`config.mk`:
```
export PLATFORM = ihp-sg13g2
export DESIGN_NAME = stage_two_flat
export DESIGN_NICKNAME = d
export VERILOG_FILES = /design/src/rtl/stage_two_if.sv /design/src/rtl/stage_two.sv /design/src/flat_wrapper.sv
export SDC_FILE = /design/constraint.sdc
export NUM_CORES = 1
export LEC_CHECK = 0
export BUFFER_PORTS_ARGS = -buffer_cell sg13g2_buf_2
export CORE_UTILIZATION = 32
export CTS_CLUSTER_DIAMETER = 150
export DETAILED_ROUTE_END_ITERATION = 8
export HOLD_SLACK_MARGIN = 0.06
export MAX_ROUTING_LAYER = Metal4
export PLACE_DENSITY_LB_ADDON = 0.3
export SETUP_SLACK_MARGIN = 0.2
export SLEW_MARGIN = 20
export SYNTH_ARGS = -nofsm -noshare
export SYNTH_HDL_FRONTEND = slang
export SYNTH_SLANG_ARGS = --single-unit
```
`constraint.sdc`:
```
create_clock -name clk -period 2.6 [get_ports clk]
set_input_delay 0.52 -clock clk [delete_from_list [all_inputs] [get_ports clk]]
set_output_delay 0.52 -clock clk [all_outputs]
set_load 0.01 [all_outputs]
```
`src/rtl/stage_two_if.sv`:
```
// stage_two_if: the execute-stage bus. It carries stage_one's operands,
// control and sideband fields into stage_two, and carries the registered
// result, sidebands, flags and the busy stall request back out.
//   slave  : the execute stage's view (consumes in_*, drives busy/out_*)
//   master : the upstream/downstream view (drives in_*, consumes busy/out_*)
interface stage_two_if #(
  parameter int unsigned WIDTH = 16
);
  logic               halt_sys;
  logic [WIDTH-1:0]   in_alu_a;
  logic [WIDTH-1:0]   in_alu_b;
  logic [3:0]         in_alu_ctrl;
  logic [1:0]         in_memc;
  logic               in_reg_wr;
  logic               in_R0_en;
  logic [WIDTH-1:0]   in_R1_data;
  logic [7:0]         in_instr;

  logic               busy;
  logic [2*WIDTH-1:0] out_alu_result;
  logic [1:0]         out_memc;
  logic               out_reg_wr;
  logic               out_R0_en;
  logic [WIDTH-1:0]   out_R1_data;
  logic [7:0]         out_instr;
  logic               out_overflow;
  logic               out_div0;

  modport slave (
    input  halt_sys, in_alu_a, in_alu_b, in_alu_ctrl, in_memc, in_reg_wr,
           in_R0_en, in_R1_data, in_instr,
    output busy, out_alu_result, out_memc, out_reg_wr, out_R0_en,
           out_R1_data, out_instr, out_overflow, out_div0
  );

  modport master (
    output halt_sys, in_alu_a, in_alu_b, in_alu_ctrl, in_memc, in_reg_wr,
           in_R0_en, in_R1_data, in_instr,
    input  busy, out_alu_result, out_memc, out_reg_wr, out_R0_en,
           out_R1_data, out_instr, out_overflow, out_div0
  );
endinterface

```
`src/rtl/stage_two.sv`:
```
// stage_two: execute stage of the 16-bit pipelined CPU.
// Single-cycle ADD/SUB/AND/OR/SLL/SRL/SRA, plus iterative signed MUL
// (radix-2 shift-add) and DIV (restoring), one bit per cycle on operand
// magnitudes with signs applied in DONE. Result and sidebands are registered
// for the memory/writeback stage; busy stalls stage_one while MUL/DIV runs.
//   clk  : rising-edge clock
//   rst  : asynchronous active-low reset
//   bus  : stage_two_if slave (halt_sys, in_* operands/sidebands,
//          busy, out_* registered result/sidebands/flags)
module stage_two #(
  parameter int unsigned WIDTH = 16,
  parameter int unsigned ITERS = 16
) (
  input logic        clk,
  input logic        rst,
  stage_two_if.slave bus
);

  localparam int unsigned CW = $clog2(ITERS) + 1;

  typedef enum logic [1:0] {ST_IDLE, ST_MUL, ST_DIV, ST_DONE} state_e;

  typedef enum logic [3:0] {
    CTRL_ADD = 4'd0, CTRL_SUB = 4'd1, CTRL_AND = 4'd2, CTRL_OR  = 4'd3,
    CTRL_SLL = 4'd4, CTRL_SRL = 4'd5, CTRL_SRA = 4'd6, CTRL_MUL = 4'd7,
    CTRL_DIV = 4'd8
  } control_e;

  state_e               state_q, state_d;
  logic [CW-1:0]        cnt_q, cnt_d;
  logic [2*WIDTH-1:0]   acc_q, acc_d;
  logic [WIDTH-1:0]     opb_q, opb_d;
  logic                 neg_res_q, neg_res_d;
  logic                 neg_rem_q, neg_rem_d;
  logic                 is_div_q, is_div_d;

  logic [2*WIDTH-1:0]   res_q, res_d;
  logic [1:0]           memc_q, memc_d;
  logic                 reg_wr_q, reg_wr_d;
  logic                 r0_en_q, r0_en_d;
  logic [WIDTH-1:0]     r1_data_q, r1_data_d;
  logic [7:0]           instr_q, instr_d;
  logic                 ovf_q, ovf_d;
  logic                 div0_q, div0_d;

  logic                 busy_c;

  logic [WIDTH-1:0]     a, b, a_mag, b_mag;
  logic [WIDTH-1:0]     add_res, sub_res, sra_res;
  logic [2*WIDTH-1:0]   alu_res;
  logic                 alu_ovf;
  logic                 start_mul, start_div, div_zero;
  control_e             ctrl;

  logic [WIDTH:0]       mul_hi;
  logic [2*WIDTH-1:0]   mul_next;
  logic [WIDTH:0]       div_shift, div_diff;
  logic                 div_ge;
  logic [2*WIDTH-1:0]   div_next;

  logic [2*WIDTH-1:0]   mul_res;
  logic [WIDTH-1:0]     quo, rem, quo_s, rem_s;
  logic                 div_ovf;

  assign a    = bus.in_alu_a;
  assign b    = bus.in_alu_b;
  assign ctrl = control_e'(bus.in_alu_ctrl);

  assign a_mag = a[WIDTH-1] ? (~a + WIDTH'(1)) : a;
  assign b_mag = b[WIDTH-1] ? (~b + WIDTH'(1)) : b;

  assign add_res = a + b;
  assign sub_res = a - b;
  assign sra_res = $unsigned($signed(a) >>> b[3:0]);

  assign div_zero  = (b == '0);
  assign start_mul = (ctrl == CTRL_MUL);
  assign start_div = (ctrl == CTRL_DIV) && !div_zero;

  always_comb begin
    alu_res = '0;
    alu_ovf = 1'b0;
    case (ctrl)
      CTRL_ADD: begin
        alu_res = {{WIDTH{add_res[WIDTH-1]}}, add_res};
        alu_ovf = (a[WIDTH-1] == b[WIDTH-1]) && (add_res[WIDTH-1] != a[WIDTH-1]);
      end
      CTRL_SUB: begin
        alu_res = {{WIDTH{sub_res[WIDTH-1]}}, sub_res};
        alu_ovf = (a[WIDTH-1] != b[WIDTH-1]) && (sub_res[WIDTH-1] != a[WIDTH-1]);
      end
      CTRL_AND: alu_res = {{WIDTH{1'b0}}, a & b};
      CTRL_OR:  alu_res = {{WIDTH{1'b0}}, a | b};
      CTRL_SLL: alu_res = {{WIDTH{1'b0}}, a << b[3:0]};
      CTRL_SRL: alu_res = {{WIDTH{1'b0}}, a >> b[3:0]};
      CTRL_SRA: alu_res = {{WIDTH{1'b0}}, sra_res};
      default:  alu_res = '0;
    endcase
  end

  // MUL: acc holds {partial product, remaining multiplier bits}; add the
  // multiplicand into the upper half on a 1 bit, then shift right with carry.
  assign mul_hi   = acc_q[0] ? ({1'b0, acc_q[2*WIDTH-1:WIDTH]} + {1'b0, opb_q})
                             : {1'b0, acc_q[2*WIDTH-1:WIDTH]};
  assign mul_next = {mul_hi, acc_q[WIDTH-1:1]};

  // DIV: acc holds {remainder, dividend/quotient}; the quotient bit shifts in
  // from the right as the dividend shifts out the top. No borrow => fits.
  assign div_shift = {acc_q[2*WIDTH-1:WIDTH], acc_q[WIDTH-1]};
  assign div_diff  = div_shift - {1'b0, opb_q};
  assign div_ge    = !div_diff[WIDTH];
  assign div_next  = {(div_ge ? div_diff[WIDTH-1:0] : div_shift[WIDTH-1:0]),
                      acc_q[WIDTH-2:0], div_ge};

  assign mul_res = neg_res_q ? (~acc_q + (2*WIDTH)'(1)) : acc_q;
  assign quo     = acc_q[WIDTH-1:0];
  assign rem     = acc_q[2*WIDTH-1:WIDTH];
  assign quo_s   = neg_res_q ? (~quo + WIDTH'(1)) : quo;
  assign rem_s   = neg_rem_q ? (~rem + WIDTH'(1)) : rem;
  // A positive quotient with the top bit set only arises from MIN / -1.
  assign div_ovf = !neg_res_q && quo[WIDTH-1];

  always_comb begin
    state_d   = state_q;
    cnt_d     = cnt_q;
    acc_d     = acc_q;
    opb_d     = opb_q;
    neg_res_d = neg_res_q;
    neg_rem_d = neg_rem_q;
    is_div_d  = is_div_q;
    busy_c    = 1'b0;
    res_d     = '0;
    memc_d    = '0;
    reg_wr_d  = 1'b0;
    r0_en_d   = 1'b0;
    r1_data_d = '0;
    instr_d   = '0;
    ovf_d     = 1'b0;
    div0_d    = 1'b0;

    case (state_q)
      ST_IDLE: begin
        if (start_mul || start_div) begin
          busy_c    = 1'b1;
          state_d   = start_mul ? ST_MUL : ST_DIV;
          cnt_d     = '0;
          acc_d     = {{WIDTH{1'b0}}, a_mag};
          opb_d     = b_mag;
          neg_res_d = a[WIDTH-1] ^ b[WIDTH-1];
          neg_rem_d = a[WIDTH-1];
          is_div_d  = start_div;
        end else begin
          div0_d    = (ctrl == CTRL_DIV);
          res_d     = alu_res;
          ovf_d     = alu_ovf;
          memc_d    = bus.in_memc;
          reg_wr_d  = bus.in_reg_wr && !alu_ovf && !div0_d;
          r0_en_d   = bus.in_R0_en;
          r1_data_d = bus.in_R1_data;
          instr_d   = bus.in_instr;
        end
      end
      ST_MUL, ST_DIV: begin
        busy_c = 1'b1;
        acc_d  = (state_q == ST_DIV) ? div_next : mul_next;
        cnt_d  = cnt_q + CW'(1);
        if (cnt_q == CW'(ITERS - 1)) begin
          state_d = ST_DONE;
        end
      end
      ST_DONE: begin
        state_d   = ST_IDLE;
        res_d     = is_div_q ? {rem_s, quo_s} : mul_res;
        ovf_d     = is_div_q && div_ovf;
        memc_d    = bus.in_memc;
        reg_wr_d  = bus.in_reg_wr && !ovf_d;
        r0_en_d   = bus.in_R0_en;
        r1_data_d = bus.in_R1_data;
        instr_d   = bus.in_instr;
      end
      default: state_d = ST_IDLE;
    endcase
  end

  always_ff @(posedge clk or negedge rst) begin
    if (!rst) begin
      state_q   <= ST_IDLE;
      cnt_q     <= '0;
      acc_q     <= '0;
      opb_q     <= '0;
      neg_res_q <= 1'b0;
      neg_rem_q <= 1'b0;
      is_div_q  <= 1'b0;
      res_q     <= '0;
      memc_q    <= '0;
      reg_wr_q  <= 1'b0;
      r0_en_q   <= 1'b0;
      r1_data_q <= '0;
      instr_q   <= '0;
      ovf_q     <= 1'b0;
      div0_q    <= 1'b0;
    end else if (!bus.halt_sys) begin
      state_q   <= state_d;
      cnt_q     <= cnt_d;
      acc_q     <= acc_d;
      opb_q     <= opb_d;
      neg_res_q <= neg_res_d;
      neg_rem_q <= neg_rem_d;
      is_div_q  <= is_div_d;
      res_q     <= res_d;
      memc_q    <= memc_d;
      reg_wr_q  <= reg_wr_d;
      r0_en_q   <= r0_en_d;
      r1_data_q <= r1_data_d;
      instr_q   <= instr_d;
      ovf_q     <= ovf_d;
      div0_q    <= div0_d;
    end
  end

  // busy is combinational but must read 0 while reset is held, even if a
  // MUL/DIV is sitting on the inputs.
  assign bus.busy           = rst && busy_c;
  assign bus.out_alu_result = res_q;
  assign bus.out_memc       = memc_q;
  assign bus.out_reg_wr     = reg_wr_q;
  assign bus.out_R0_en      = r0_en_q;
  assign bus.out_R1_data    = r1_data_q;
  assign bus.out_instr      = instr_q;
  assign bus.out_overflow   = ovf_q;
  assign bus.out_div0       = div0_q;

endmodule

```
`src/flat_wrapper.sv`:
```
// flat-port wrapper written by rule: the top's interface ports become plain ports
module stage_two_flat 
#(
  parameter int unsigned WIDTH = 16,
  parameter int unsigned ITERS = 16
)
  (clk, rst, bus_halt_sys, bus_in_alu_a, bus_in_alu_b, bus_in_alu_ctrl, bus_in_memc, bus_in_reg_wr, bus_in_R0_en, bus_in_R1_data, bus_in_instr, bus_busy, bus_out_alu_result, bus_out_memc, bus_out_reg_wr, bus_out_R0_en, bus_out_R1_data, bus_out_instr, bus_out_overflow, bus_out_div0);
  stage_two_if #(.WIDTH(WIDTH)) bus_i ();
  input logic clk;
  input logic rst;
  input wire logic [$bits(bus_i.halt_sys)-1:0] bus_halt_sys;
  input wire logic [$bits(bus_i.in_alu_a)-1:0] bus_in_alu_a;
  input wire logic [$bits(bus_i.in_alu_b)-1:0] bus_in_alu_b;
  input wire logic [$bits(bus_i.in_alu_ctrl)-1:0] bus_in_alu_ctrl;
  input wire logic [$bits(bus_i.in_memc)-1:0] bus_in_memc;
  input wire logic [$bits(bus_i.in_reg_wr)-1:0] bus_in_reg_wr;
  input wire logic [$bits(bus_i.in_R0_en)-1:0] bus_in_R0_en;
  input wire logic [$bits(bus_i.in_R1_data)-1:0] bus_in_R1_data;
  input wire logic [$bits(bus_i.in_instr)-1:0] bus_in_instr;
  output wire logic [$bits(bus_i.busy)-1:0] bus_busy;
  output wire logic [$bits(bus_i.out_alu_result)-1:0] bus_out_alu_result;
  output wire logic [$bits(bus_i.out_memc)-1:0] bus_out_memc;
  output wire logic [$bits(bus_i.out_reg_wr)-1:0] bus_out_reg_wr;
  output wire logic [$bits(bus_i.out_R0_en)-1:0] bus_out_R0_en;
  output wire logic [$bits(bus_i.out_R1_data)-1:0] bus_out_R1_data;
  output wire logic [$bits(bus_i.out_instr)-1:0] bus_out_instr;
  output wire logic [$bits(bus_i.out_overflow)-1:0] bus_out_overflow;
  output wire logic [$bits(bus_i.out_div0)-1:0] bus_out_div0;
  assign bus_i.halt_sys = bus_halt_sys;
  assign bus_i.in_alu_a = bus_in_alu_a;
  assign bus_i.in_alu_b = bus_in_alu_b;
  assign bus_i.in_alu_ctrl = bus_in_alu_ctrl;
  assign bus_i.in_memc = bus_in_memc;
  assign bus_i.in_reg_wr = bus_in_reg_wr;
  assign bus_i.in_R0_en = bus_in_R0_en;
  assign bus_i.in_R1_data = bus_in_R1_data;
  assign bus_i.in_instr = bus_in_instr;
  assign bus_busy = bus_i.busy;
  assign bus_out_alu_result = bus_i.out_alu_result;
  assign bus_out_memc = bus_i.out_memc;
  assign bus_out_reg_wr = bus_i.out_reg_wr;
  assign bus_out_R0_en = bus_i.out_R0_en;
  assign bus_out_R1_data = bus_i.out_R1_data;
  assign bus_out_instr = bus_i.out_instr;
  assign bus_out_overflow = bus_i.out_overflow;
  assign bus_out_div0 = bus_i.out_div0;
  stage_two #(.WIDTH(WIDTH), .ITERS(ITERS)) u_core (.clk(clk), .rst(rst), .bus(bus_i));
endmodule
```
After elaboration in Yosys (flattened, before gate mapping)

Cells that the tools add are included.

Register bits: 120
Bits in latches: 0
RAM bits: 0
Memory bits (read-only): 0
Output and inout bits: 63
Word-level logic and storage cells: 116
Memories kept: 0

Add/sub/neg operators: 10
$mul: 0
Div/mod/pow operators: 0
Magnitude comparators: 0
Eq/ne operators: 18
Shift operators: 3
Multiplexer cells: 37
Bitwise operators: 9
Reductions and logical operators: 24

Operators by type and width:

| operator                                                        | number |
|---|---|
| 32-bit case mux with 7 select lines                             | 1 |
| 32-bit two-way mux                                              | 5 |
| 32-bit case mux with 2 select lines                             | 2 |
| 16-bit two-way mux                                              | 6 |
| 16-bit by 1-bit adder with 16-bit output, second input constant | 4 |
| 16-bit NOT                                                      | 4 |
| 32-bit by 1-bit adder with 32-bit output, second input constant | 1 |
| 32-bit NOT                                                      | 1 |
| 16-bit case mux with 2 select lines                             | 1 |
| 16-bit by 16-bit adder with 17-bit output                       | 1 |
| 17-bit two-way mux                                              | 1 |
| 17-bit by 16-bit subtractor with 17-bit output                  | 1 |
| 16-bit adder                                                    | 1 |
| 16-bit bitwise AND                                              | 1 |
| 4-bit by 3-bit == test with 1-bit output, second input constant | 4 |
| 16-bit zero test                                                | 1 |
| 16-bit bitwise OR                                               | 1 |
| 8-bit case mux with 2 select lines                              | 1 |
| 16-bit by 4-bit << shifter with 16-bit output                   | 1 |
| 16-bit by 4-bit right shift with 16-bit output                  | 1 |
| 16-bit by 4-bit >>> shifter with 16-bit output                  | 1 |
| 16-bit subtractor                                               | 1 |
| 1-bit case mux with 2 select lines                              | 5 |
| 5-bit case mux with 2 select lines                              | 1 |
| 26 further kinds                                                | 54 |

Logic depth before layout (Yosys ltp)

Gate-level depths: netlist of the first run.

Depth in word-level cells: 9
Mapped depth: 16

Worst setup path before layout of the first run

No wires, ideal clock.

Path type: input to output
Start point: input port bus_in_alu_b[2]
End point: output port bus_busy
Data arrival time: 1.887 ns
Data required time: 2.080 ns
Slack: 0.193 ns
Stages on the path: 12
Path buffers: 5
Cell sequence: buf_8 > or3_1 > buf_1 > nor4_2 > nand4_1 > nor4_2 > and3_1 > or3_1 > buf_2 > buf_2 > buf_2 > nor2_1

Cells in the longest elaborated chain, start to end: 7

RTL lines:

| item                               | RTL line           | text |
|---|---|---|
| from (decl)                        | flat_wrapper.sv:13 | `input wire logic [$bits(bus_i.in_alu_b)-1:0] bus_in_alu_b;` |
| 16-bit zero test                   | stage_two.sv:76    | `assign div_zero = (b == '0);` |
| 1-bit zero test                    | stage_two.sv:78    | `assign start_div = (ctrl == CTRL_DIV) && !div_zero;` |
| 1-bit logical AND                  | stage_two.sv:78    |  |
| 1-bit logical OR                   | stage_two.sv:143   | `if (start_mul \|\| start_div) begin` |
| 1-bit two-way mux                  | stage_two.sv:143   |  |
| 1-bit case mux with 2 select lines | stage_two.sv:141   | `case (state_q)` |
| 1-bit logical AND                  | stage_two.sv:223   | `assign bus.busy = rst && busy_c;` |
| to (decl)                          | flat_wrapper.sv:20 | `output wire logic [$bits(bus_i.busy)-1:0] bus_busy;` |

No other way between the ends.

Final worst setup path of the first run

Start point: input port bus_in_alu_b[5]
End point: register u_core.opb_q[13]

Cells in the longest elaborated chain, start to end: 5
Elaborated cells on any way between the ends: 8
Those cells by class: 1 x add/sub; 1 x mux; 1 x bitwise; 5 x reduce/logical

RTL lines:

| item                                                                                             | RTL line         | text |
|---|---|---|
| parallel branches: the longest is 5 deep, another holds 16-bit by 1-bit adder with 16-bit output | --               |  |
| to (signal assigned)                                                                             | stage_two.sv:206 | `opb_q <= opb_d;` |
| to (decl)                                                                                        | stage_two.sv:32  | `logic [WIDTH-1:0] opb_q, opb_d;` |

Parallel ways; which one is timed is not known.
A chain may end at the register's enable or synchronous reset.

==> impl_metrics.csv, run 1 <==
group,metric,value,unit
status,status,"finished, violations left",
status,violations,"max-fanout violations",
sta,slew_headroom,81.9,%
setup_path,worstPathArrival,2760,ps
sta,setup_tns,0,ps
die,dieArea,89500,um^2
synth,synth_area,22300,um^2
sta,period_minus_slack,2520,ps
route,totalWireLength,62300,um
layout,antenna_cells,0,
power_and_ir_drop,p_seq_share,33.9,%
synth,synth_area_leader_cell,"dfrbpq_1",
worst_hold_path,min_path_type,"reg2reg",
synth,syn_area_per_cell,12.6,um^2
setup_path,end_kind,"flip-flop",
global_route,grt_max_degree,17,
global_route,grt.total_usage,12.2,%
synth,synth_cell_type_count,38,
synth,ys_warn_count,1,
layout,final_layout_size_suffix_gt1_share,11.3,%
global_route,gr-total-overflow,0,
route,via_per_inst,6.60,
power_and_ir_drop,netSwitchingPower,4140,uW
layout,syn2layout_area_growth,12.6,%
synth,synth_top_area_share,26.3,%
sta,drv_slew,0,
setup_path,startpoint_type,"primary input",
synth,synth_area_leaders,"dfrbpq_1 26%, o21ai_1 8.0%, nand2_1 7.3%, xnor2_1 7.0%, buf_1 4.8%",
place,place_area,23100,um^2
clocking,numCtsBuffers,49,
route,vias,13163,
route,drt_iter0_drc,844,
die,tapCellCount,0,
layout,num-nets-final,2054,
clocking,clock_latency,380,ps
clocking,clock-root-buffer,"buf_8",
sta,period_share,96.9,%
route,drt_first_pass_iters,5,
sta,drv_fanout,1,
synth,yosys-top-cells-count,"226 x nand2_1, 197 x o21ai_1, 149 x buf_1, 148 x nor2_1, 120 x dfrbpq_1",
synth,ys_seq_area_share,26.3,%
global_route,antenna_found_initial,0,
power_and_ir_drop,ir_worst_vdd,15700,uV
route,drc,0,
global_route,grt_pass1_wl,92600,um
power_and_ir_drop,p_clk_share,22.7,%
sta,setup_viol,0,
die,rows,69,
place,port_buffers,129,
place,place_congestion,0.680,
power_and_ir_drop,p_sw_share,36.4,%
power_and_ir_drop,leakagePower,2.83,uW
sta,rsz0062_at_grt,"true",
synth,netlist_instances,1774,
die,ios,130,
clocking,cts_tree,"built",
job,drv_cap,0,
sta,finalHoldViolations,0,
power_and_ir_drop,power.density,453,nW/um^2
sta,tightestPinTransition,454,ps
clocking,clock_sinks,120,
die,fp.dieH,299,um
place,place_hpwl,51000,um
synth,ys.flop_type,"dfrbpq_1",
setup_path,cp.required,2840,ps
die,start_util,32.5,%
sta,finClkSkew,19.0,ps
route,ant_nets,0,
synth,synth_most_common_cell,"nand2_1",
clocking,htreeDepth,5,
die,core,68700,um^2
setup_path,setup.worst_path.class,"in2reg",
sta,max_freq,397,MHz
power_and_ir_drop,pwr-share-comb,43.4,%
synth,ys_ff_latch,120,
power_and_ir_drop,intPower,7240,uW
synth,synthesis.nets,1841,
clocking,clkTransAtPathRegs,20,ps
setup_path,crit_fanout,3,
route,wire_per_inst,31.2,um
layout,final_area,25100,um^2
clocking,clock_tree.buffer_depth,3,
clocking,ctsHoldBuffers,0,
global_route,grt_pass1_vias,13162,
die,die_x,299,um
-- stage by stage --
step                total power, uW  worst slack, ps  hold slack [ps]  utilization [%]  std cells
floorplan                      7530              213              293                -       1774
global placement               8570             48.9              276             33.6       1896
detailed placement             8640            -42.2              279             33.6       1896
CTS                           11300              174              288             36.1       1975
global route                  12100            -64.0              284             36.6       1993
finish                        11400             81.0              285             36.6       1993
-- final cells by class --
cell class | instances | area, um^2
Timing Repair Buffer | 391 | 3290
Clock buffer | 49 | 1500
Sequential cell | 120 | 5880
Inverter | 74 | 408
Multi-Input combinational cell | 1351 | 14000
Fill cell | 4611 | 43600
Clock inverter | 8 | 43.5
-- metal layers --
layer / part of all wire (%) / wire length (um) / global-route usage, % / vias up
Metal1: - / - / - / 6610
Metal2: 46 / 28700 / 19.7 / 6165
Metal3: 50 / 30900 / 15.9 / 388
Metal4: 4.2 / 2630 / 0.171 / 0
Metal5: 0 / 0 / - / -
-- final timing paths --
path | from | endpoint | slack (ps) | cells past startpoint
setup / recovery | bus_in_alu_b[5] | u_core.opb_q[13]$_DFFE_PN0P_ | 80 | 25
hold / removal | u_core.bus.out_R1_data[12]$_DFFE_PN0N_ | u_core.bus.out_R1_data[12]$_DFFE_PN0N_ | 290 | 2
setup reg to reg | u_core.acc_q[21]$_DFFE_PN0P_ | u_core.acc_q[0]$_DFFE_PN0P_ | 340 | 14
hold reg to reg | u_core.bus.out_R1_data[12]$_DFFE_PN0N_ | u_core.bus.out_R1_data[12]$_DFFE_PN0N_ | 290 | 2
max in group asynchronous | rst | u_core.bus.out_alu_result[14]$_DFFE_PN0N_ | 1430 | 5
min in group asynchronous | rst | u_core.acc_q[2]$_DFFE_PN0P_ | 550 | 2
-- cell families after synthesis --
logic type,share of synthesized area (%)
compound gates,22.2
xor+xnor,8.78
flops,26.3
buf+inv,11.0
simple gates,26.3
mux,5.33
-- power groups by stage --
stage	sequential, uW	clock (uW)	combinational (uW)
final	3860	2580	4940
after floorplan	3560	0	3960
after CTS	3850	2600	4820
after detailed placement	3870	0	4780
after global placement	3850	0	4720
after global routing	3930	2700	5440
-- registers in the layout, summed over array words and instances, names as in the netlist, 2 cells and up --
name and cells:
u_core.bus.out_alu_result 32, u_core.cnt_q 5, u_core.state_q 2, u_core.bus.out_memc 2, u_core.bus.out_R1_data 16, u_core.bus.out_instr 8
u_core.opb_q 16, u_core.acc_q 32
-- critical path, stage by stage --
cell     delay (ps)
buf_16           60
or3_1           160
nor4_2          170
nand4_1         200
buf_1           130
buf_1            70
buf_1            70
buf_1            70
buf_1            70
buf_1            70
buf_2            80
buf_2            70
buf_1            60
buf_1            60
buf_1            60
buf_1            60
buf_1            70
buf_1            70
buf_1            60
buf_1            60
buf_2            80
or2_1           110
o21ai_1         110
xnor2_1         150
o21ai_1          90
-- timing repair --
action                     in CTS  in global routing
setup buffers                  22                 18
setup endpoints to repair       8                 33
pin swaps                       5                 15
resized for setup               2                 23
-- layout by cell type (no fill, tap or decap), types with 39 or more instances in the layout --
cell type	n
nand2_1	224
a21o_1	47
inv_1	79
nand3_1	47
buf_1	239
buf_2	140
a21oi_1	116
xnor2_1	107
nor2_1	146
a22oi_1	67
buf_8	39
nand2b_1	52
a221oi_1	51
dfrbpq_1	119
o21ai_1	197
nor3_1	45
Note: power is estimated with default switching activity, not from simulation.
==> run 2: changes to the inputs <==
ABC_AREA = 1   (was unset)
==> impl_metrics.csv, run 2 <==
group,metric,value,unit
synth,synthesis.nets,1814,
route,drc,0,
route,drt_first_pass_iters,4,
setup_path,worstPathArrival,3420,ps
route,drt_iter0_drc,838,
synth,synth_top_area_share,29.5,%
place,place_hpwl,45800,um
layout,final_layout_size_suffix_gt1_share,17.4,%
die,core,61200,um^2
sta,tightestPinTransition,489,ps
die,fp.dieH,285,um
sta,finalHoldViolations,0,
setup_path,cp_slowest_cell,"nor3_2",
die,tapCellCount,0,
route,totalWireLength,59100,um
setup_path,startpoint_type,"primary input",
synth,synth-compound-area-share,21.2,%
power_and_ir_drop,p_sw_share,36.1,%
sta,finClkSkew,10.2,ps
sta,drv_fanout,1,
global_route,antenna_found_initial,0,
sta,setup_tns,-1710,ps
power_and_ir_drop,p_clk_share,21.1,%
place,pre_cts_slack,-254,ps
route,via_per_inst,5.96,
synth,syn_area_per_cell,11.4,um^2
sta,fin_ws,-584,ps
power_and_ir_drop,leakagePower,2.35,uW
global_route,grt_use_metal2,21.5,%
synth,synth_cell_type_count,36,
sta,setup_viol,5,
power_and_ir_drop,power.density,474,nW/um^2
job,drv_cap,0,
global_route,grt_pass1_wl,86000,um
clocking,ctsHoldBuffers,0,
route,wire_per_inst,26.3,um
status,status,"finished, violations left",
layout,final_area,25600,um^2
layout,final_common_cell,"buf_1",
sta,drv_slew,0,
die,dieArea,81100,um^2
place,place_area,22000,um^2
worst_hold_path,worstHoldStart,"u_core.bus.out_alu_result[5]$_DFFE_PN0N_",
clocking,clock_latency,370,ps
sta,slew_headroom,80.5,%
global_route,grt_max_degree,17,
layout,fillers,4007,
global_route,top_usage_layer,"Metal2",
route,drt-metal2-wl,28800,um
global_route,grt.total_usage,12.5,%
layout,syn2layout_area_growth,28.5,%
worst_hold_path,hold_depth,2,
setup_path,crit_start,"bus_in_alu_b[0]",
clocking,clock_sinks,120,
status,violations,"max-fanout violations, negative setup slack",
synth,synthSimpleGateAreaFrac,32.2,%
clocking,numCtsBuffers,49,
route,vias,13398,
setup_path,slowest_delay,140,ps
synth,ys_seq_area_share,29.5,%
sta,period_share,122,%
layout,antenna_cells,0,
sta,period_minus_slack,3180,ps
synth,synth_area_leaders,"dfrbpq_1 29%, nand2_1 11%, o21ai_1 9.6%, nand3_1 6.5%, a21oi_1 6.1%",
power_and_ir_drop,intPower,7760,uW
setup_path,crit_fanout,2,
synth,synth.area.mux_share,0.727,%
clocking,clock_tree.buffer_depth,3,
synth,yosys-top-cells-count,"308 x nand2_1, 220 x inv_1, 211 x o21ai_1, 159 x nor2_1, 142 x nand3_1",
layout,final_cell_mix,"359 x buf_1, 284 x nand2_1, 221 x inv_1, 211 x o21ai_1, 165 x buf_2",
synth,synth_most_common_cell,"nand2_1",
synth,synth_area,20000,um^2
power_and_ir_drop,power.total,12200,uW
clocking,htreeDepth,5,
setup_path,end_kind,"flip-flop",
synth,ys_warn_count,1,
power_and_ir_drop,ir_worst_vdd,21700,uV
route,wl_metal4,3330,um
layout,num-nets-final,2309,
worst_hold_path,min_path_type,"reg2reg",
route,metal3WireLength,26900,um
synth,ys_ff_latch,120,
clocking,clkTransAtPathRegs,20,ps
setup_path,setup.worst_path.class,"in2reg",
setup_path,cp.required,2840,ps
sta,rsz0062_at_grt,"true",
clocking,cts_tree,"built",
global_route,metal4_usage,0.307,%
route,ant_nets,0,
global_route,grt_pass1_vias,12783,
sta,hold-worst-slack,286,ps
die,die_x,285,um
synth,synthXorXnorAreaFrac,4.22,%
place,place_congestion,0.657,
setup_path,regToRegEndpoint,"u_core.acc_q[18]$_DFFE_PN0P_",
clocking,clock-root-buffer,"buf_8",
power_and_ir_drop,pwr-share-comb,46.3,%
power_and_ir_drop,netSwitchingPower,4400,uW
setup_path,rr_startpoint,"u_core.opb_q[0]$_DFFE_PN0P_",
die,ios,130,
synth,netlist_instances,1747,
power_and_ir_drop,p_seq_share,32.6,%
die,rows,65,
setup_path,rrSetupSlack,-20,ps
sta,max_freq,314,MHz
setup_path,r2r_cells,35,
global_route,metal3_usage,15.1,%
synth,synth_comb_area_leader,"simple AND/OR/NAND/NOR gates",
setup_path,crit_top_cell,"buf_1",
place,port_buffers,129,
global_route,gr-total-overflow,0,
synth,ys.flop_type,"dfrbpq_1",
die,start_util,32.6,%
worst_hold_path,whs_endpoint,"u_core.bus.out_alu_result[5]$_DFFE_PN0N_",
synth,synth_area_leader_cell,"dfrbpq_1",
run 2: cell count changes in the layout (fill, tap and decap cells not counted), moves of 23 or more:
cell and change:
a21o_1 -40, a221oi_1 -42, buf_1 +120, buf_2 +25, inv_1 +142, mux2_1 -24, nand2_1 +60, nand2_2 +56
nand3_1 +95, nor2b_1 -24, nor3_1 -23, xnor2_1 -59
run 2: logic make-up after synthesis:
family          Yosys count
buf+inv                 347
compound gates          436
flops                   120
xor+xnor                 58
mux                       8
simple gates            778
run 2: power groups by stage:
stage | clock [uW] | sequential [uW] | combinational [uW]
after floorplan | 0 | 3780 | 3390
after global placement | 0 | 3960 | 4490
after detailed placement | 0 | 3970 | 4540
after CTS | 2580 | 3960 | 4900
after global routing | 2680 | 4040 | 6180
final | 2570 | 3960 | 5630
run 2: worst max path at each step:
stage / to / slack [ps] / cells past startpoint
finish: u_core.opb_q[9]$_DFFE_PN0P_ / -580 / 37
global route: u_core.opb_q[9]$_DFFE_PN0P_ / -690 / 37
CTS: bus_busy / -100 / 23
detailed placement: u_core.bus.out_R1_data[1]$_DFFE_PN0N_ / -250 / 25
global placement: bus_busy / -220 / 23
floorplan: bus_busy / -20 / 23
run 2: layer usage:
metal	share of wire, %	vias up
Metal2	49	6121
Metal4	5.6	0
Metal5	0	-
Metal1	-	6824
Metal3	46	453
run 2: worst max-delay path: cells and delay by family:
kind / cells / cell delay, ps
buffers and inverters: 29 / 2140
and+or+nand+nor: 6 / 570
xor gates and xnor gates: 1 / 110
AOI/OAI and AO/OA: 1 / 90
run 2: layout make-up:
class | instances | area, um^2 | share of cell area, %
flip-flops and latches | 120 | 5890 | 23.0
repair buffers | 560 | 5030 | 19.6
clock buffers | 49 | 1500 | 5.87
multi-input cells | 1280 | 11800 | 46.2
inverters | 231 | 1340 | 5.21
clock inverters | 8 | 43.5 | 0.170
run 2: through the flow:
| stage | std cells | util [%] |
|---|---|---|
| floorplan | 1747 | - |
| global placement | 2013 | 36.0 |
| detailed placement | 2013 | 36.0 |
| CTS | 2187 | 40.1 |
| global route | 2248 | 41.9 |
| finish | 2248 | 41.9 |
run 2: repair_timing:
item / 4_1_cts / 5_1_grt
gates cloned: 0 / 0
endpoints found under the setup margin: 39 / 89
setup buffers: 117 / 61
pin swaps: 19 / 43
gates resized for setup: 17 / 121
==> run 3: changes to the inputs <==
PLACE_DENSITY_LB_ADDON = 0.12   (was 0.3)
clock period = 3.6 ns   (was 2.6 ns; I/O delays follow)
==> impl_metrics.csv, run 3 (synthesis gave the netlist of run 2 again) <==
group,metric,value,unit
worst_hold_path,worstHoldStart,"u_core.bus.out_memc[1]$_DFFE_PN0N_",
route,wire_per_inst,29.8,um
clocking,clock_tree.buffer_depth,3,
status,violations,"max-fanout violations",
global_route,grt_max_degree,17,
sta,drv_slew,0,
status,status,"finished, violations left",
clocking,clock-root-buffer,"buf_8",
layout,num-nets-final,2013,
setup_path,regToRegEndpoint,"u_core.bus.out_alu_result[29]$_DFFE_PN0N_",
route,drt_first_pass_iters,5,
route,via_per_inst,6.25,
setup_path,crit_fanout,8,
die,core,61200,um^2
place,place_hpwl,48300,um
place,place_congestion,0.602,
global_route,grt.total_usage,12.9,%
sta,drv_fanout,1,
clocking,htreeDepth,5,
worst_hold_path,whs_endpoint,"u_core.bus.out_memc[1]$_DFFE_PN0N_",
clocking,numCtsBuffers,49,
sta,tightestPinTransition,529,ps
setup_path,slowest_delay,210,ps
sta,slew_headroom,78.9,%
clocking,ctsHoldBuffers,0,
route,ant_nets,0,
layout,fin_cells,1952,
die,tapCellCount,0,
setup_path,cp.required,2880,ps
place,port_buffers,129,
clocking,postCtsSetupRepairBufs,0,
global_route,grt_pass1_wl,86800,um
setup_path,r2r_cells,24,
sta,finalHoldViolations,0,
sta,period_share,94.1,%
sta,rsz0062_at_grt,"true",
setup_path,setup.worst_path.class,"in2out",
setup_path,rrSetupSlack,720,ps
sta,setup_tns,0,ps
clocking,clock_latency,380,ps
layout,final_layout_size_suffix_gt1_share,13.7,%
die,fp.dieH,285,um
route,vias,12209,
global_route,grt_pass1_vias,12406,
clocking,clkTransAtPathRegs,20,ps
layout,final_cell_mix,"307 x nand2_1, 228 x inv_1, 211 x o21ai_1, 157 x nor2_1, 142 x nand3_1",
clocking,clock_sinks,120,
power_and_ir_drop,ir_worst_vdd,9560,uV
global_route,gr-total-overflow,0,
power_and_ir_drop,power.density,351,nW/um^2
setup_path,rr_startpoint,"u_core.acc_q[0]$_DFFE_PN0P_",
die,dieArea,81100,um^2
layout,syn2layout_area_growth,13.0,%
job,drv_cap,0,
place,dp_cells,1895,
worst_hold_path,hold_depth,2,
setup_path,worstPathArrival,2670,ps
route,drc,0,
layout,antenna_cells,0,
route,totalWireLength,58100,um
setup_path,cp_slowest_cell,"nand4_1",
sta,setup_viol,0,
route,drt_iter0_drc,600,
die,start_util,32.6,%
setup_path,path_cells,"buf_2 > inv_1 > nand4_1 > nor3_2 > nand2_2 > nor2_2 > inv_1 > nor2_1 > inv_1 > nor2_2 > inv_1 > nor3_2 > nand2_1 > nor2_2 > nand2_1 > nand2_1 > o21ai_1 > nor2_2 > nor2_1 > inv_2 > nor2b_1 > buf_2",
setup_path,startpoint_type,"primary input",
die,die_x,285,um
power_and_ir_drop,leakagePower,2.50,uW
sta,finClkSkew,14.0,ps
sta,max_freq,295,MHz
clocking,cts_tree,"built",
layout,final_common_cell,"nand2_1",
setup_path,end_kind,"output pin",
sta,period_minus_slack,3390,ps
worst_hold_path,min_path_type,"reg2reg",
die,ios,130,
die,rows,65,
global_route,antenna_found_initial,0,
[run 3: cell types whose count changed in the layout (fill, tap and decap cells not counted), moves of 7 or more]
cell     before  now
buf_16       24   16
nor2_2       23   15
buf_2       165  132
nand2_1     284  307
nor2_1      149  157
inv_1       221  228
buf_4        10    0
buf_8        51   33
nand2_2      59   36
buf_1       359  132
[run 3: layout make-up]
type                    count  area [um^2]
inverters                 231         1310
clock buffers              49         1500
clock inverters             8         43.5
fillers                  4194        38700
flip-flops and latches    120         5880
multi-input cells        1280        11700
repair buffers            264         2160
[run 3: worst max path at each step]
stage,startpoint,to,slack (ps),depth (start not counted)
after floorplan,bus_in_alu_b[3],bus_busy,520,23
after global placement,bus_in_alu_b[1],bus_busy,210,22
after detailed placement,bus_in_alu_b[4],bus_busy,160,22
after CTS,bus_in_alu_b[1],bus_busy,210,22
after global routing,bus_in_alu_b[1],bus_busy,10,22
final,bus_in_alu_b[4],bus_busy,210,22
[run 3: layer usage]
metal,GRT usage [%],vias up,routed length [um]
Metal1,-,6219,-
Metal3,15.0,279,25800
Metal5,-,-,0
Metal4,0.122,0,1890
Metal2,23.0,5711,30400
[run 3: worst max-delay path, delay by kind of cell]
| kind | cells | cell delay [ps] |
|---|---|---|
| AND/OR/NAND/NOR | 14 | 1360 |
| buffers and inverters | 7 | 500 |
| AO/OA/AOI/OAI | 1 | 100 |
[run 3: repair_timing]
action,4_1_cts,5_1_grt
gates resized for setup,1,2
pin swaps,1,1
setup endpoints to repair,1,1
[run 3: power breakdown]
part | internal [uW] | switching (uW) | total, uW
Sequential | 2520 | 354 | 2870
Combinational | 1170 | 2010 | 3180
Clock | 1320 | 545 | 1870
Total | 5010 | 2910 | 7920
[run 3: through the flow]
stage               hold WS (ps)  utilization (%)  area (um^2)  total power [uW]  setup slack, ps
floorplan                    269                -        20000              5150              518
global placement             278             34.3        21000              6030              213
detailed placement           282             34.3        21000              6050              162
CTS                          290             36.8        22500              7940              212
global route                 299             36.8        22500              8490             11.6
finish                       286             36.8        22500              7920              211
